File: config.mk
export PLATFORM = ihp-sg13g2
export DESIGN_NAME = fir_l3_serializer
export DESIGN_NICKNAME = d
export VERILOG_FILES = /design/src/rtl/fir_l3_pkg.sv /design/src/rtl/fir_l3_serializer_fifo.sv /design/src/rtl/fir_l3_serializer.sv
export SDC_FILE = /design/constraint.sdc
export NUM_CORES = 1
export LEC_CHECK = 0
export ABC_AREA = 0
export BUFFER_PORTS_ARGS = -buffer_cell sg13g2_buf_1
export CAP_MARGIN = 10
export CORE_ASPECT_RATIO = 1.1
export CORE_MARGIN = 20
export CORE_UTILIZATION = 61
export CTS_CLUSTER_DIAMETER = 80
export CTS_CLUSTER_SIZE = 8
export DETAILED_ROUTE_END_ITERATION = 10
export PLACE_DENSITY = 0.87
export SYNTH_ARGS = -nofsm -noshare
export SYNTH_HDL_FRONTEND = slang
export SYNTH_SLANG_ARGS = --single-unit
File: constraint.sdc
create_clock -name clk -period 4.6 [get_ports clk]
set_input_delay 0.69 -clock clk [delete_from_list [all_inputs] [get_ports clk]]
set_output_delay 0.69 -clock clk [all_outputs]
set_load 0.005 [all_outputs]
File: src/rtl/fir_l3_pkg.sv
// Shared types and the rescale helper for the L3 FIR output serializer.
// Samples are signed Q-format values reduced to the system sample width.
package fir_l3_pkg;

  localparam int DIN_W     = 64;
  localparam int DOUT_W    = 16;
  localparam int SHIFT_DEF = 30;

  typedef logic signed [DOUT_W-1:0] smp_t;
  typedef smp_t [0:2] blk_t;

  typedef struct packed {
    logic sat;
    smp_t smp;
  } rs_t;

  localparam logic signed [DIN_W:0] MAXV =
    {{(DIN_W-DOUT_W+2){1'b0}}, {(DOUT_W-1){1'b1}}};
  localparam logic signed [DIN_W:0] MINV = ~MAXV;

  // One guard bit above the input keeps the rounding add from wrapping.
  function automatic rs_t round_sat(
    input logic signed [DIN_W-1:0] y,
    input int                      shift
  );
    logic signed [DIN_W:0] rnd;
    logic signed [DIN_W:0] w;
    rs_t r;
    rnd = {{DIN_W{1'b0}}, 1'b1} << (shift - 1);
    w = ($signed({y[DIN_W-1], y}) + rnd) >>> shift;
    r.sat = 1'b0;
    r.smp = w[DOUT_W-1:0];
    if (w > MAXV) begin
      r.sat = 1'b1;
      r.smp = MAXV[DOUT_W-1:0];
    end else if (w < MINV) begin
      r.sat = 1'b1;
      r.smp = MINV[DOUT_W-1:0];
    end
    return r;
  endfunction

endpackage

File: src/rtl/fir_l3_serializer_fifo.sv
// Block FIFO holding scaled 3-sample blocks; count kept beside the pointers.
// A push while full is dropped here unless a pop frees the slot the same cycle.
module fir_blk_fifo
  import fir_l3_pkg::*;
#(
  parameter int DEPTH = 4
) (
  input  logic                       clk,
  input  logic                       reset_n,
  input  logic                       push,
  input  logic                       pop,
  input  blk_t                       din,
  output blk_t                       head,
  output logic [$clog2(DEPTH):0]     count,
  output logic                       full,
  output logic                       empty
);

  localparam int AW = $clog2(DEPTH);

  blk_t          mem [DEPTH];
  logic [AW-1:0] wr_ptr;
  logic [AW-1:0] rd_ptr;
  logic          do_push;
  logic          do_pop;

  assign full    = (count == (AW+1)'(DEPTH));
  assign empty   = (count == '0);
  assign do_pop  = pop & ~empty;
  assign do_push = push & (~full | do_pop);
  assign head    = mem[rd_ptr];

  always_ff @(posedge clk) begin
    if (do_push) mem[wr_ptr] <= din;
  end

  always_ff @(posedge clk or negedge reset_n) begin
    if (!reset_n) begin
      wr_ptr <= '0;
      rd_ptr <= '0;
      count  <= '0;
    end else begin
      if (do_push) wr_ptr <= wr_ptr + 1'b1;
      if (do_pop)  rd_ptr <= rd_ptr + 1'b1;
      unique case ({do_push, do_pop})
        2'b10:   count <= count + 1'b1;
        2'b01:   count <= count - 1'b1;
        default: count <= count;
      endcase
    end
  end

endmodule

File: src/rtl/fir_l3_serializer.sv
// Captures L3 FIR output blocks, rescales them with rounding/saturation,
// buffers them and streams one sample per valid/ready transfer.
module fir_l3_serializer
  import fir_l3_pkg::*;
#(
  parameter int DATA_IN_WIDTH  = DIN_W,
  parameter int DATA_OUT_WIDTH = DOUT_W,
  parameter int SHIFT          = SHIFT_DEF,
  parameter int FIFO_DEPTH     = 4
) (
  input  logic                             clk,
  input  logic                             reset_n,
  input  logic                             blk_valid_i,
  input  logic [DATA_IN_WIDTH-1:0]         y0_i,
  input  logic [DATA_IN_WIDTH-1:0]         y1_i,
  input  logic [DATA_IN_WIDTH-1:0]         y2_i,
  output logic                             out_valid_o,
  input  logic                             out_ready_i,
  output logic [DATA_OUT_WIDTH-1:0]        out_data_o,
  output logic [$clog2(FIFO_DEPTH):0]      fifo_count_o,
  output logic                             overflow_o,
  output logic                             sat_o
);

  localparam logic [1:0] PH0 = 2'd0;
  localparam logic [1:0] PH1 = 2'd1;
  localparam logic [1:0] PH2 = 2'd2;

  rs_t        r0, r1, r2;
  blk_t       scaled;
  blk_t       stage_blk;
  blk_t       head;
  logic       stage_valid;
  logic [1:0] phase;
  logic       xfer;
  logic       pop;
  logic       full;
  logic       empty;

  always_comb begin
    r0 = round_sat(y0_i, SHIFT);
    r1 = round_sat(y1_i, SHIFT);
    r2 = round_sat(y2_i, SHIFT);
    scaled = {r0.smp, r1.smp, r2.smp};
  end

  assign out_valid_o = ~empty;
  assign xfer        = out_valid_o & out_ready_i;
  assign pop         = xfer & (phase == PH2);

  fir_blk_fifo #(
    .DEPTH (FIFO_DEPTH)
  ) u_fifo (
    .clk     (clk),
    .reset_n (reset_n),
    .push    (stage_valid),
    .pop     (pop),
    .din     (stage_blk),
    .head    (head),
    .count   (fifo_count_o),
    .full    (full),
    .empty   (empty)
  );

  always_ff @(posedge clk or negedge reset_n) begin
    if (!reset_n) begin
      stage_valid <= 1'b0;
      stage_blk   <= '0;
      sat_o       <= 1'b0;
      phase       <= PH0;
      overflow_o  <= 1'b0;
    end else begin
      stage_valid <= blk_valid_i;
      stage_blk   <= scaled;
      sat_o       <= blk_valid_i & (r0.sat | r1.sat | r2.sat);
      if (xfer) phase <= (phase == PH2) ? PH0 : phase + 1'b1;
      if (stage_valid & full & ~pop) overflow_o <= 1'b1;
    end
  end

  always_comb begin
    out_data_o = '0;
    if (out_valid_o) begin
      unique case (1'b1)
        phase == PH0: out_data_o = head[0];
        phase == PH1: out_data_o = head[1];
        phase == PH2: out_data_o = head[2];
        default:      out_data_o = '0;
      endcase
    end
  end

endmodule

==> results of run 1 <==
==> synthesized netlist by cell type, types with 17 or more instances <==
master / count
dfrbpq_1: 252
mux2_1: 210
o21ai_1: 57
mux4_1: 48
nor2_1: 37
xor2_1: 33
nand4_1: 30
buf_1: 29
nand2_1: 28
nand3_1: 28
xnor2_1: 25
a22oi_1: 18
buf_2: 17
==> flip-flops by register name, summed over array words and instances, names as in the netlist <==
signal         flops
stage_valid        1
sat_o              1
overflow_o         1
u_fifo.count       3
phase              2
u_fifo.rd_ptr      2
stage_blk         48
u_fifo.mem       192
u_fifo.wr_ptr      2
==> cell families (layout without fill, tap and decap cells) <==
logic type / after synthesis / count (layout) / synth area share
other: 1 / 192 / 0.0003257
xor gates and xnor gates: 58 / 58 / 0.03779
buffers and inverters: 78 / 263 / 0.03331
DFF: 252 / 252 / 0.5541
muxes: 259 / 259 / 0.2540
AOI/OAI and AO/OA: 86 / 86 / 0.03776
and+or+nand+nor: 190 / 190 / 0.08274
==> cell type report <==
cell class | count | share of cell area
flip-flops and latches | 252 | 0.4716
multi-input cells | 593 | 0.3509
clock inverters | 1 | 0.0004159
clock buffers | 41 | 0.06356
inverters | 15 | 0.003119
tie cells | 192 | 0.05323
repair buffers | 206 | 0.05712
==> path summary, 6_finish.rpt <==
path                                           endpoint  slack, ns
max                                       out_data_o[6]       1.76
min                         u_fifo.count[1]$_DFFE_PN0P_       0.30
max reg2reg                 u_fifo.mem[0][46]$_DFFE_PP_       2.24
min reg2reg                 u_fifo.count[1]$_DFFE_PN0P_       0.30
max in group asynchronous  u_fifo.rd_ptr[0]$_DFFE_PN0P_       2.98
min in group asynchronous        stage_blk[1]$_DFF_PN0_       0.85
==> power breakdown <==
group          switching (W)  internal [W]
combinational       0.000957       0.00135
clock               0.000607       0.00115
sequential          0.000367       0.00416
total                0.00193       0.00666
==> stage by stage <==
stage	power [W]	instance area (um2)	worst slack [ns]	cells	hold WS, ns
floorplan	0.006128	23670	2.619	1115	0.2728
global placement	0.006725	24500	1.971	1258	0.2898
detailed placement	0.006822	24500	1.914	1258	0.2909
CTS	0.008608	26180	1.747	1300	0.2978
global route	0.008912	26180	1.635	1300	0.3157
finish	0.008597	26180	1.760	1300	0.2958
==> per-layer routing <==
layer / wire length, um / track usage / vias to the layer above
Metal1: - / - / 4222
Metal2: 21380 / 0.2530 / 3754
Metal3: 17530 / 0.1518 / 176
Metal4: 1296 / 0.002037 / 0
Metal5: 0 / 0 / -
==> worst max-delay path: cells and delay by family, from the launching register on <==
family	cells	cell delay, ns
buffers and inverters	4	0.97
multiplexers	2	0.35
flip-flops	1	0.31
AO/OA/AOI/OAI	1	0.15
AND/OR/NAND/NOR	1	0.06
==> placed cells by master, fill, tap and decap left out, drive strengths merged <==
cell type / netlist / layout
nor2b: 2 / 2
a21oi: 3 / 3
buf: 63 / 247
and2: 8 / 8
a21o: 8 / 8
mux2: 211 / 211
or3: 4 / 4
nand4: 30 / 30
inv: 15 / 16
xor2: 33 / 33
and4: 15 / 15
mux4: 48 / 48
xnor2: 25 / 25
and3: 6 / 6
nor2: 38 / 38
or4: 2 / 2
o21ai: 57 / 57
nor4: 12 / 12
nand3: 28 / 28
nor3: 10 / 10
nand2: 29 / 29
nand2b: 3 / 3
or2: 3 / 3
tiehi: 1 / 192
a22oi: 18 / 18
dfrbpq: 252 / 252
==> results.md, run 1 <==
- Core Rows: 52
- Max Freq: 352.1 MHz
- First-pass GRT wire length: 61090 um
- Placer Congestion: 0.5750
- N_taps: 0
- PortBufs: 130
- FF-to-FF Start: phase[0]$_DFFE_PN0P_
- Antenna Nets Post-Route: 0
- Reg2Reg Depth: 10
- DRC Markers: 0
- Pleak: 799.5 nW
- Most used cell, CP: buf_1
- Nets@finish: 1497
- Die area: 53430 um2
- Starting Density: 0.6231
- Ys Warns: 1
- WL final: 40210 um
- Cell variety after synth: 37
- Post-Synthesis Cells: 924
- Hold Path Cell Cnt: 1
- Pins over their fanout limit: 0
- Sink Count: 252
- Crit path DAT: 2.15 ns
- Clock latency on the worst-skew pair: 0.29 ns
- Routed length per instance: 30.93 um
- Root Driver: buf_8
- Via count: 8152
- Dominant cell type by area after synthesis: dfrbpq_1
- Tmin final: 2.840 ns
- Via/cell ratio: 6.271
- Deepest clock path buffer count: 3
- Synth area leaders: dfrbpq_1 (55%), mux2_1 (17%), mux4_1 (8.2%)
- HP Class: register to register
- CP cell instances: buf_1, buf_1, buf_1, mux4_1, mux2_1, a22oi_1, nor2_1, buf_1
- Die Width: 222.2 um
- Post-CTS Setup Bufs: 0
- Slowest CP cell: dfrbpq_1
- Multi-input logic area: 9186 um2
- Final Skew: 0.01010 ns
- Vias in the first global route: 8541
- CP endpoint kind: output port
- Post-cts resize count: 0
- Top-area cell type share of the netlist area: 0.5541
- Share of cells above drive strength 1: 0.03846
- CTS Hold Bufs: 0
- Die Y: 240.4 um
- Slew Limit Fails: 0
- Crit Path Max Fanout: 8
- Router iterations before antenna repair: 4
- Core Footprint: 35760 um2
- CTS tree: built
- Worst-Margin Slew: 0.3763 ns
- Critical Path Source: u_fifo.rd_ptr[1]$_DFFE_PN0P_
- PD cells: 328.4 nW/um2
- # diodes: 0
- Htree depth: 3
- Post-DP HPWL: 31550 um
- Max VDD drop: 3681 uV
- Finish-stage setup viols: 0
- Largest net degree at the start of global routing: 9
- Worst Hold Launch: u_fifo.count[1]$_DFFE_PN0P_
- Sequential fraction of the synthesis area: 0.5541
- Register area: 12350 um2
- Slowest cell delay on critical path: 0.31 ns
- Layout Utilization: 0.7320
- Register bit total from synthesis: 252
- Total Routing Usage GR: 0.09917
- TNS Setup: 0 ns
- 1st-iter DRT viols: 453
- Synthesized area: 22280 um2
- TritonCTS Buffers: 41
- RSZ-0062 raised after global routing: no
- Crit path kind: register to output port
- GRT overflow: 0
- Clock transition at the registers of the reported paths: 0.03 ns
- Slew margin rel.: 0.8499
- Fillers: 1406
- Status: completed
- Number of max-cap violations: 0
- Setup crit start kind: register
- Top_reg_cell synth: dfrbpq_1
- Final hold vios: 0
- Initial antenna violation count: 0
- Syn avg cell area: 24.11 um2
- Critical path data required time: 3.91 ns
- Part of the cycle the worst path needs: 0.6175
- Area grow syn2layout: 17.48%
- # IOs: 218
Note: power is estimated with default switching activity, not from simulation.
==> run 2: changes to the inputs <==
--- a/config.mk
+++ b/config.mk
@@ -10,11 +10,11 @@
 export CAP_MARGIN = 10
 export CORE_ASPECT_RATIO = 1.1
 export CORE_MARGIN = 20
-export CORE_UTILIZATION = 61
+export CORE_UTILIZATION = 57
 export CTS_CLUSTER_DIAMETER = 80
 export CTS_CLUSTER_SIZE = 8
 export DETAILED_ROUTE_END_ITERATION = 10
-export PLACE_DENSITY = 0.87
+export PLACE_DENSITY = 0.82
 export SYNTH_ARGS = -nofsm -noshare
 export SYNTH_HDL_FRONTEND = slang
 export SYNTH_SLANG_ARGS = --single-unit
==> constraint.sdc (replaced) <==
create_clock -name clk -period 2.9 [get_ports clk]
set_input_delay 0.435 -clock clk [delete_from_list [all_inputs] [get_ports clk]]
set_output_delay 0.435 -clock clk [all_outputs]
set_load 0.005 [all_outputs]
==> run 2 against run 1 <==
  * Combinational power grew 56%
  * Sequential cell count did not move
  * Register-to-register slack worse by 1.3 ns
  * Final area hardly changed
  * Count of clock-buffer cells in the layout unchanged
  * Worst setup slack worse by 1.1 ns
  * Final cell count fell by 0.23%
  * Routed wire length down 4.3%
  * Critical path type unchanged
  * Critical endpoint is now out_data_o[0]
==> results.md, run 2 (same netlist as run 1, synthesis figures left out) <==
- N_taps: 0
- Via/cell ratio: 6.175
- Clock transition at the registers of the reported paths: 0.02 ns
- Tmin final: 2.251 ns
- Post-CTS Setup Bufs: 0
- Clock latency on the worst-skew pair: 0.29 ns
- Vias in the first global route: 8408
- Placer Congestion: 0.5679
- WL final: 38480 um
- DRC Markers: 0
- Routed length per instance: 29.67 um
- Most used cell, CP: buf_1
- # IOs: 218
- Router iterations before antenna repair: 4
- Deepest clock path buffer count: 3
- Root Driver: buf_8
- CP cell instances: buf_1, buf_1, mux4_1, mux2_1, a22oi_1, nor2_1, buf_1
- Largest net degree at the start of global routing: 9
- Top Registers: u_fifo.mem: 192 flops, stage_blk: 48 flops, u_fifo.count: 3 flops
- Slew Limit Fails: 0
- Sink Count: 252
- CP bufs+invs: 3
- Commonest non-fill, non-tap cell in the layout: dfrbpq_1
- Part of the cycle the worst path needs: 0.7763
- Status: completed
- Top delay family on crit path: buffers and inverters
- Die Y: 247.4 um
- PortBufs: 130
- TritonCTS Buffers: 41
- 1st-iter DRT viols: 332
- Max FFs per register: 192
- Commonest cells after routing, fill and taps aside: dfrbpq_1 (252), mux2_1 (210), buf_1 (197)
- CTS Hold Bufs: 0
- First-pass GRT wire length: 59340 um
- Final Skew: 0.007143 ns
- Slew margin rel.: 0.7879
- Finish-stage setup viols: 0
- CP endpoint kind: output port
- Number of max-cap violations: 0
- Pleak: 958.6 nW
- Nets@finish: 1494
- Initial antenna violation count: 0
- Share of cells above drive strength 1: 0.04318
- Max VDD drop: 9149 uV
- Crit path DAT: 1.82 ns
- Pwr Total: 0.01354 W
- Htree depth: 3
- CTS tree: built
- GRT overflow: 0
- Max Freq: 444.2 MHz
- Die area: 56520 um2
- TNS Setup: 0 ns
- Final hold vios: 0
- Die Width: 228.5 um
- Slowest cell delay on critical path: 0.33 ns
- Setup crit start kind: register
- Most flops, register: u_fifo.mem
- Worst-Margin Slew: 0.5319 ns
- PD cells: 517.5 nW/um2
- # diodes: 0
- Fillers: 1644
- Via count: 8009
- Starting Density: 0.5801
- Post-cts resize count: 0
- Pins over their fanout limit: 0
- Slowest CP cell: dfrbpq_1
- Crit Path Max Fanout: 8
- Core Rows: 54
- Core Footprint: 38410 um2
- Crit path kind: register to output port
- Total Routing Usage GR: 0.08976
- HP Class: input port to register
- Antenna Nets Post-Route: 0
- RSZ-0062 raised after global routing: no
- Critical path data required time: 2.47 ns
- Area grow syn2layout: 17.44%
- Post-DP HPWL: 30200 um
## run 2: worst reg2reg max path, delay by kind of cell, from the launching register on
family	cells	stage delay, ns
simple gates	4	1.01
flops	1	0.20
buf+inv	2	0.48
mux	1	0.16
## run 2: power by group
| part | switching (W) | total, W | internal [W] |
|---|---|---|---|
| clock network | 0.000961 | 0.00279 | 0.00183 |
| registers | 0.000558 | 0.00715 | 0.00659 |
| logic | 0.00145 | 0.00360 | 0.00215 |
## run 2: per-layer routing
metal,GRT usage,share of wire,wire [um]
Metal2,0.2271,0.55,21060
Metal3,0.1402,0.44,16860
Metal5,0,0,0
Metal4,0.0003849,0.015,561
## run 2: path summary, 6_finish.rpt
path,start,end,slack [ns],cells past startpoint
worst max-delay path,u_fifo.rd_ptr[1]$_DFFE_PN0P_,out_data_o[0],0.65,7
worst min-delay path,blk_valid_i,stage_valid$_DFF_PN0_,0.28,1
worst max register to register,phase[1]$_DFFE_PN0P_,u_fifo.mem[3][41]$_DFFE_PP_,0.91,7
worst min register to register,overflow_o$_DFFE_PN0P_,overflow_o$_DFFE_PN0P_,0.28,1
max in group asynchronous,reset_n,stage_blk[20]$_DFF_PN0_,1.83,3
min in group asynchronous,reset_n,u_fifo.wr_ptr[0]$_DFFE_PN0P_,0.48,1
## run 2: cell type report
| cell class | count | area, um2 | share of cell area |
|---|---|---|---|
| flip-flops and latches | 252 | 12350 | 0.4718 |
| clock buffers | 41 | 1664 | 0.06359 |
| inverters | 15 | 81.65 | 0.003120 |
| repair buffers | 203 | 1484 | 0.05672 |
| multi-input cells | 593 | 9186 | 0.3511 |
| clock inverters | 1 | 10.89 | 0.0004161 |
| tie cells | 192 | 1393 | 0.05326 |
## run 2: per-stage QoR
stage          hold slack, ns    util  setup WS [ns]  instances  area [um2]
4_1_cts                0.2614  0.6813         0.5989       1297       26170
6_report               0.2806  0.6813         0.6487       1297       26170
3_3_place_gp           0.2721  0.6377         0.6946       1255       24490
3_5_place_dp           0.2762  0.6377         0.6438       1255       24490
5_1_grt                0.2479  0.6813         0.4811       1297       26170
2_1_floorplan          0.2728       -          1.174       1115       23670
==> run 3: changes to the inputs <==
==> constraint.sdc (replaced) <==
create_clock -name clk -period 2.2 [get_ports clk]
set_input_delay 0.33 -clock clk [delete_from_list [all_inputs] [get_ports clk]]
set_output_delay 0.33 -clock clk [all_outputs]
set_load 0.005 [all_outputs]
==> run 3 against run 2 <==
  * Worst hold slack worse by 0.11 ns
  * Sequential share of layout area decreased by 0.27 points
  * Total power increased by 32%
  * Clock skew shrank 0.0016 ns
  * Final cell count is 0.85% higher
  * Critical path depth shrank 1
  * Clock power increased by 32%
  * Final area is 0.58% higher
  * Non-clock buffer count rose by 11
  * Sequential power grew 31%
  * Critical path type unchanged
==> results.md, run 3 (same netlist as run 1, synthesis figures left out) <==
- Pleak: 952.6 nW
- Crit path DAT: 1.63 ns
- GR Util Metal2: 0.2277
- RSZ-0062 raised after global routing: no
- Setup crit start kind: register
- First-pass GRT wire length: 59080 um
- Clock transition at the registers of the reported paths: 0.02 ns
- Routed length per instance: 29.54 um
- Critical Path Source: phase[0]$_DFFE_PN0P_
- Most flops, register: u_fifo.mem
- Tmin final: 1.958 ns
- Die Width: 228.5 um
- Total Routing Usage GR: 0.08969
- WL final: 38640 um
- Deepest clock path buffer count: 3
- HP Class: input port to register
- Vias in the first global route: 8467
- Nets@finish: 1505
- Top delay family on crit path: buffers and inverters
- Slowest cell delay on critical path: 0.29 ns
- Crit path kind: register to output port
- Area grow syn2layout: 18.12%
- Die area: 56520 um2
- Most used cell, CP: buf_1
- Post-cts resize count: 0
- Crit Path Max Fanout: 8
- PortBufs: 130
- Router iterations before antenna repair: 4
- Clock latency on the worst-skew pair: 0.29 ns
- CP bufs+invs: 3
- Placed insts: 1266
- DRC Markers: 0
- Worst Hold Launch: blk_valid_i
- CTS Hold Bufs: 0
- Final Skew: 0.005498 ns
- Register area: 12350 um2
- GR Metal3 Demand/Resource: 0.1385
- Global routing usage on Metal4: 0.001693
- Pins over their fanout limit: 0
- Top Registers: u_fifo.mem: 192 flops, stage_blk: 48 flops, u_fifo.count: 3 flops
- Pwr Total: 0.01787 W
- TritonCTS Buffers: 41
- # diodes: 0
- Starting Density: 0.5801
- Commonest non-fill, non-tap cell in the layout: dfrbpq_1
- Multi-input logic area: 9186 um2
- Max FFs per register: 192
- Hold Slack: 0.1705 ns
- Share of cells above drive strength 1: 0.05352
- Max VDD drop: 7794 uV
- FF-to-FF Start: phase[0]$_DFFE_PN0P_
- GRT overflow: 0
- Fillers: 1637
- CP endpoint kind: output port
- Placer Congestion: 0.5718
- Busiest grt layer: Metal2
- Antenna Nets Post-Route: 0
- Root Driver: buf_8
- Non-Filler Instances: 1308
- CP cell instances: buf_1, buf_1, mux2_1, a22oi_1, nor2_1, buf_1
- Finish-stage setup viols: 0
- Part of the cycle the worst path needs: 0.8898
- Final hold vios: 0
- Core Footprint: 38410 um2
- Via count: 8009
- Status: completed
- Slowest CP cell: buf_1
- Via/cell ratio: 6.123
- Htree depth: 3
- # IOs: 218
- Post-CTS Setup Bufs: 0
- Die Y: 247.4 um
- Initial antenna violation count: 0
- Sink Count: 252
- PD cells: 679.2 nW/um2
- CTS tree: built
- TNS Setup: 0 ns
- N_taps: 0
- Number of max-cap violations: 0
- Slew margin rel.: 0.8293
- Core Rows: 54
- 1st-iter DRT viols: 355
- Worst-Margin Slew: 0.4280 ns
- Critical path data required time: 1.87 ns
- Post-DP HPWL: 30330 um
- Largest net degree at the start of global routing: 9
- Slew Limit Fails: 0
- Max Freq: 510.9 MHz
- Commonest cells after routing, fill and taps aside: dfrbpq_1 (252), mux2_1 (210), buf_1 (194)
## run 3: cell types whose count changed in the layout (fill, tap and decap cells not counted)
cell,previous run,this run
buf_8,9,10
buf_2,6,13
buf_4,0,6
buf_1,197,194
## run 3: final cells by class
| type | count | share of cell area |
|---|---|---|
| sequential | 252 | 0.4691 |
| multi-input combinational | 593 | 0.3491 |
| clock buffer | 41 | 0.06322 |
| timing repair buffer | 214 | 0.06219 |
| tie | 192 | 0.05295 |
| inverter | 15 | 0.003102 |
| clock inverter | 1 | 0.0004137 |
## run 3: report_power, final
group / internal [W] / switching (W)
Sequential: 0.00869 / 0.000717
Clock: 0.00241 / 0.00127
Combinational: 0.00289 / 0.00190
## run 3: final timing paths
path | end | slack, ns | cells after the start
setup / recovery | out_data_o[11] | 0.24 | 6
hold / removal | stage_valid$_DFF_PN0_ | 0.17 | 1
setup reg to reg | u_fifo.mem[1][14]$_DFFE_PP_ | 0.34 | 8
hold reg to reg | overflow_o$_DFFE_PN0P_ | 0.28 | 1
max in group asynchronous | stage_blk[41]$_DFF_PN0_ | 1.28 | 3
min in group asynchronous | phase[0]$_DFFE_PN0P_ | 0.45 | 1
## run 3: through the flow
stage	utilization	worst slack (ns)	cell area [um2]
floorplan	-	0.5785	23670
global placement	0.6416	0.2375	24640
detailed placement	0.6416	0.1852	24640
CTS	0.6852	0.1941	26320
global route	0.6852	0.09183	26320
finish	0.6852	0.2425	26320
## run 3: per-layer routing
layer	vias up	wire length, um	part of all wire
Metal2	3639	20850	0.54
Metal5	-	0	0
Metal4	0	1062	0.027
Metal3	137	16730	0.43
Metal1	4233	-	-
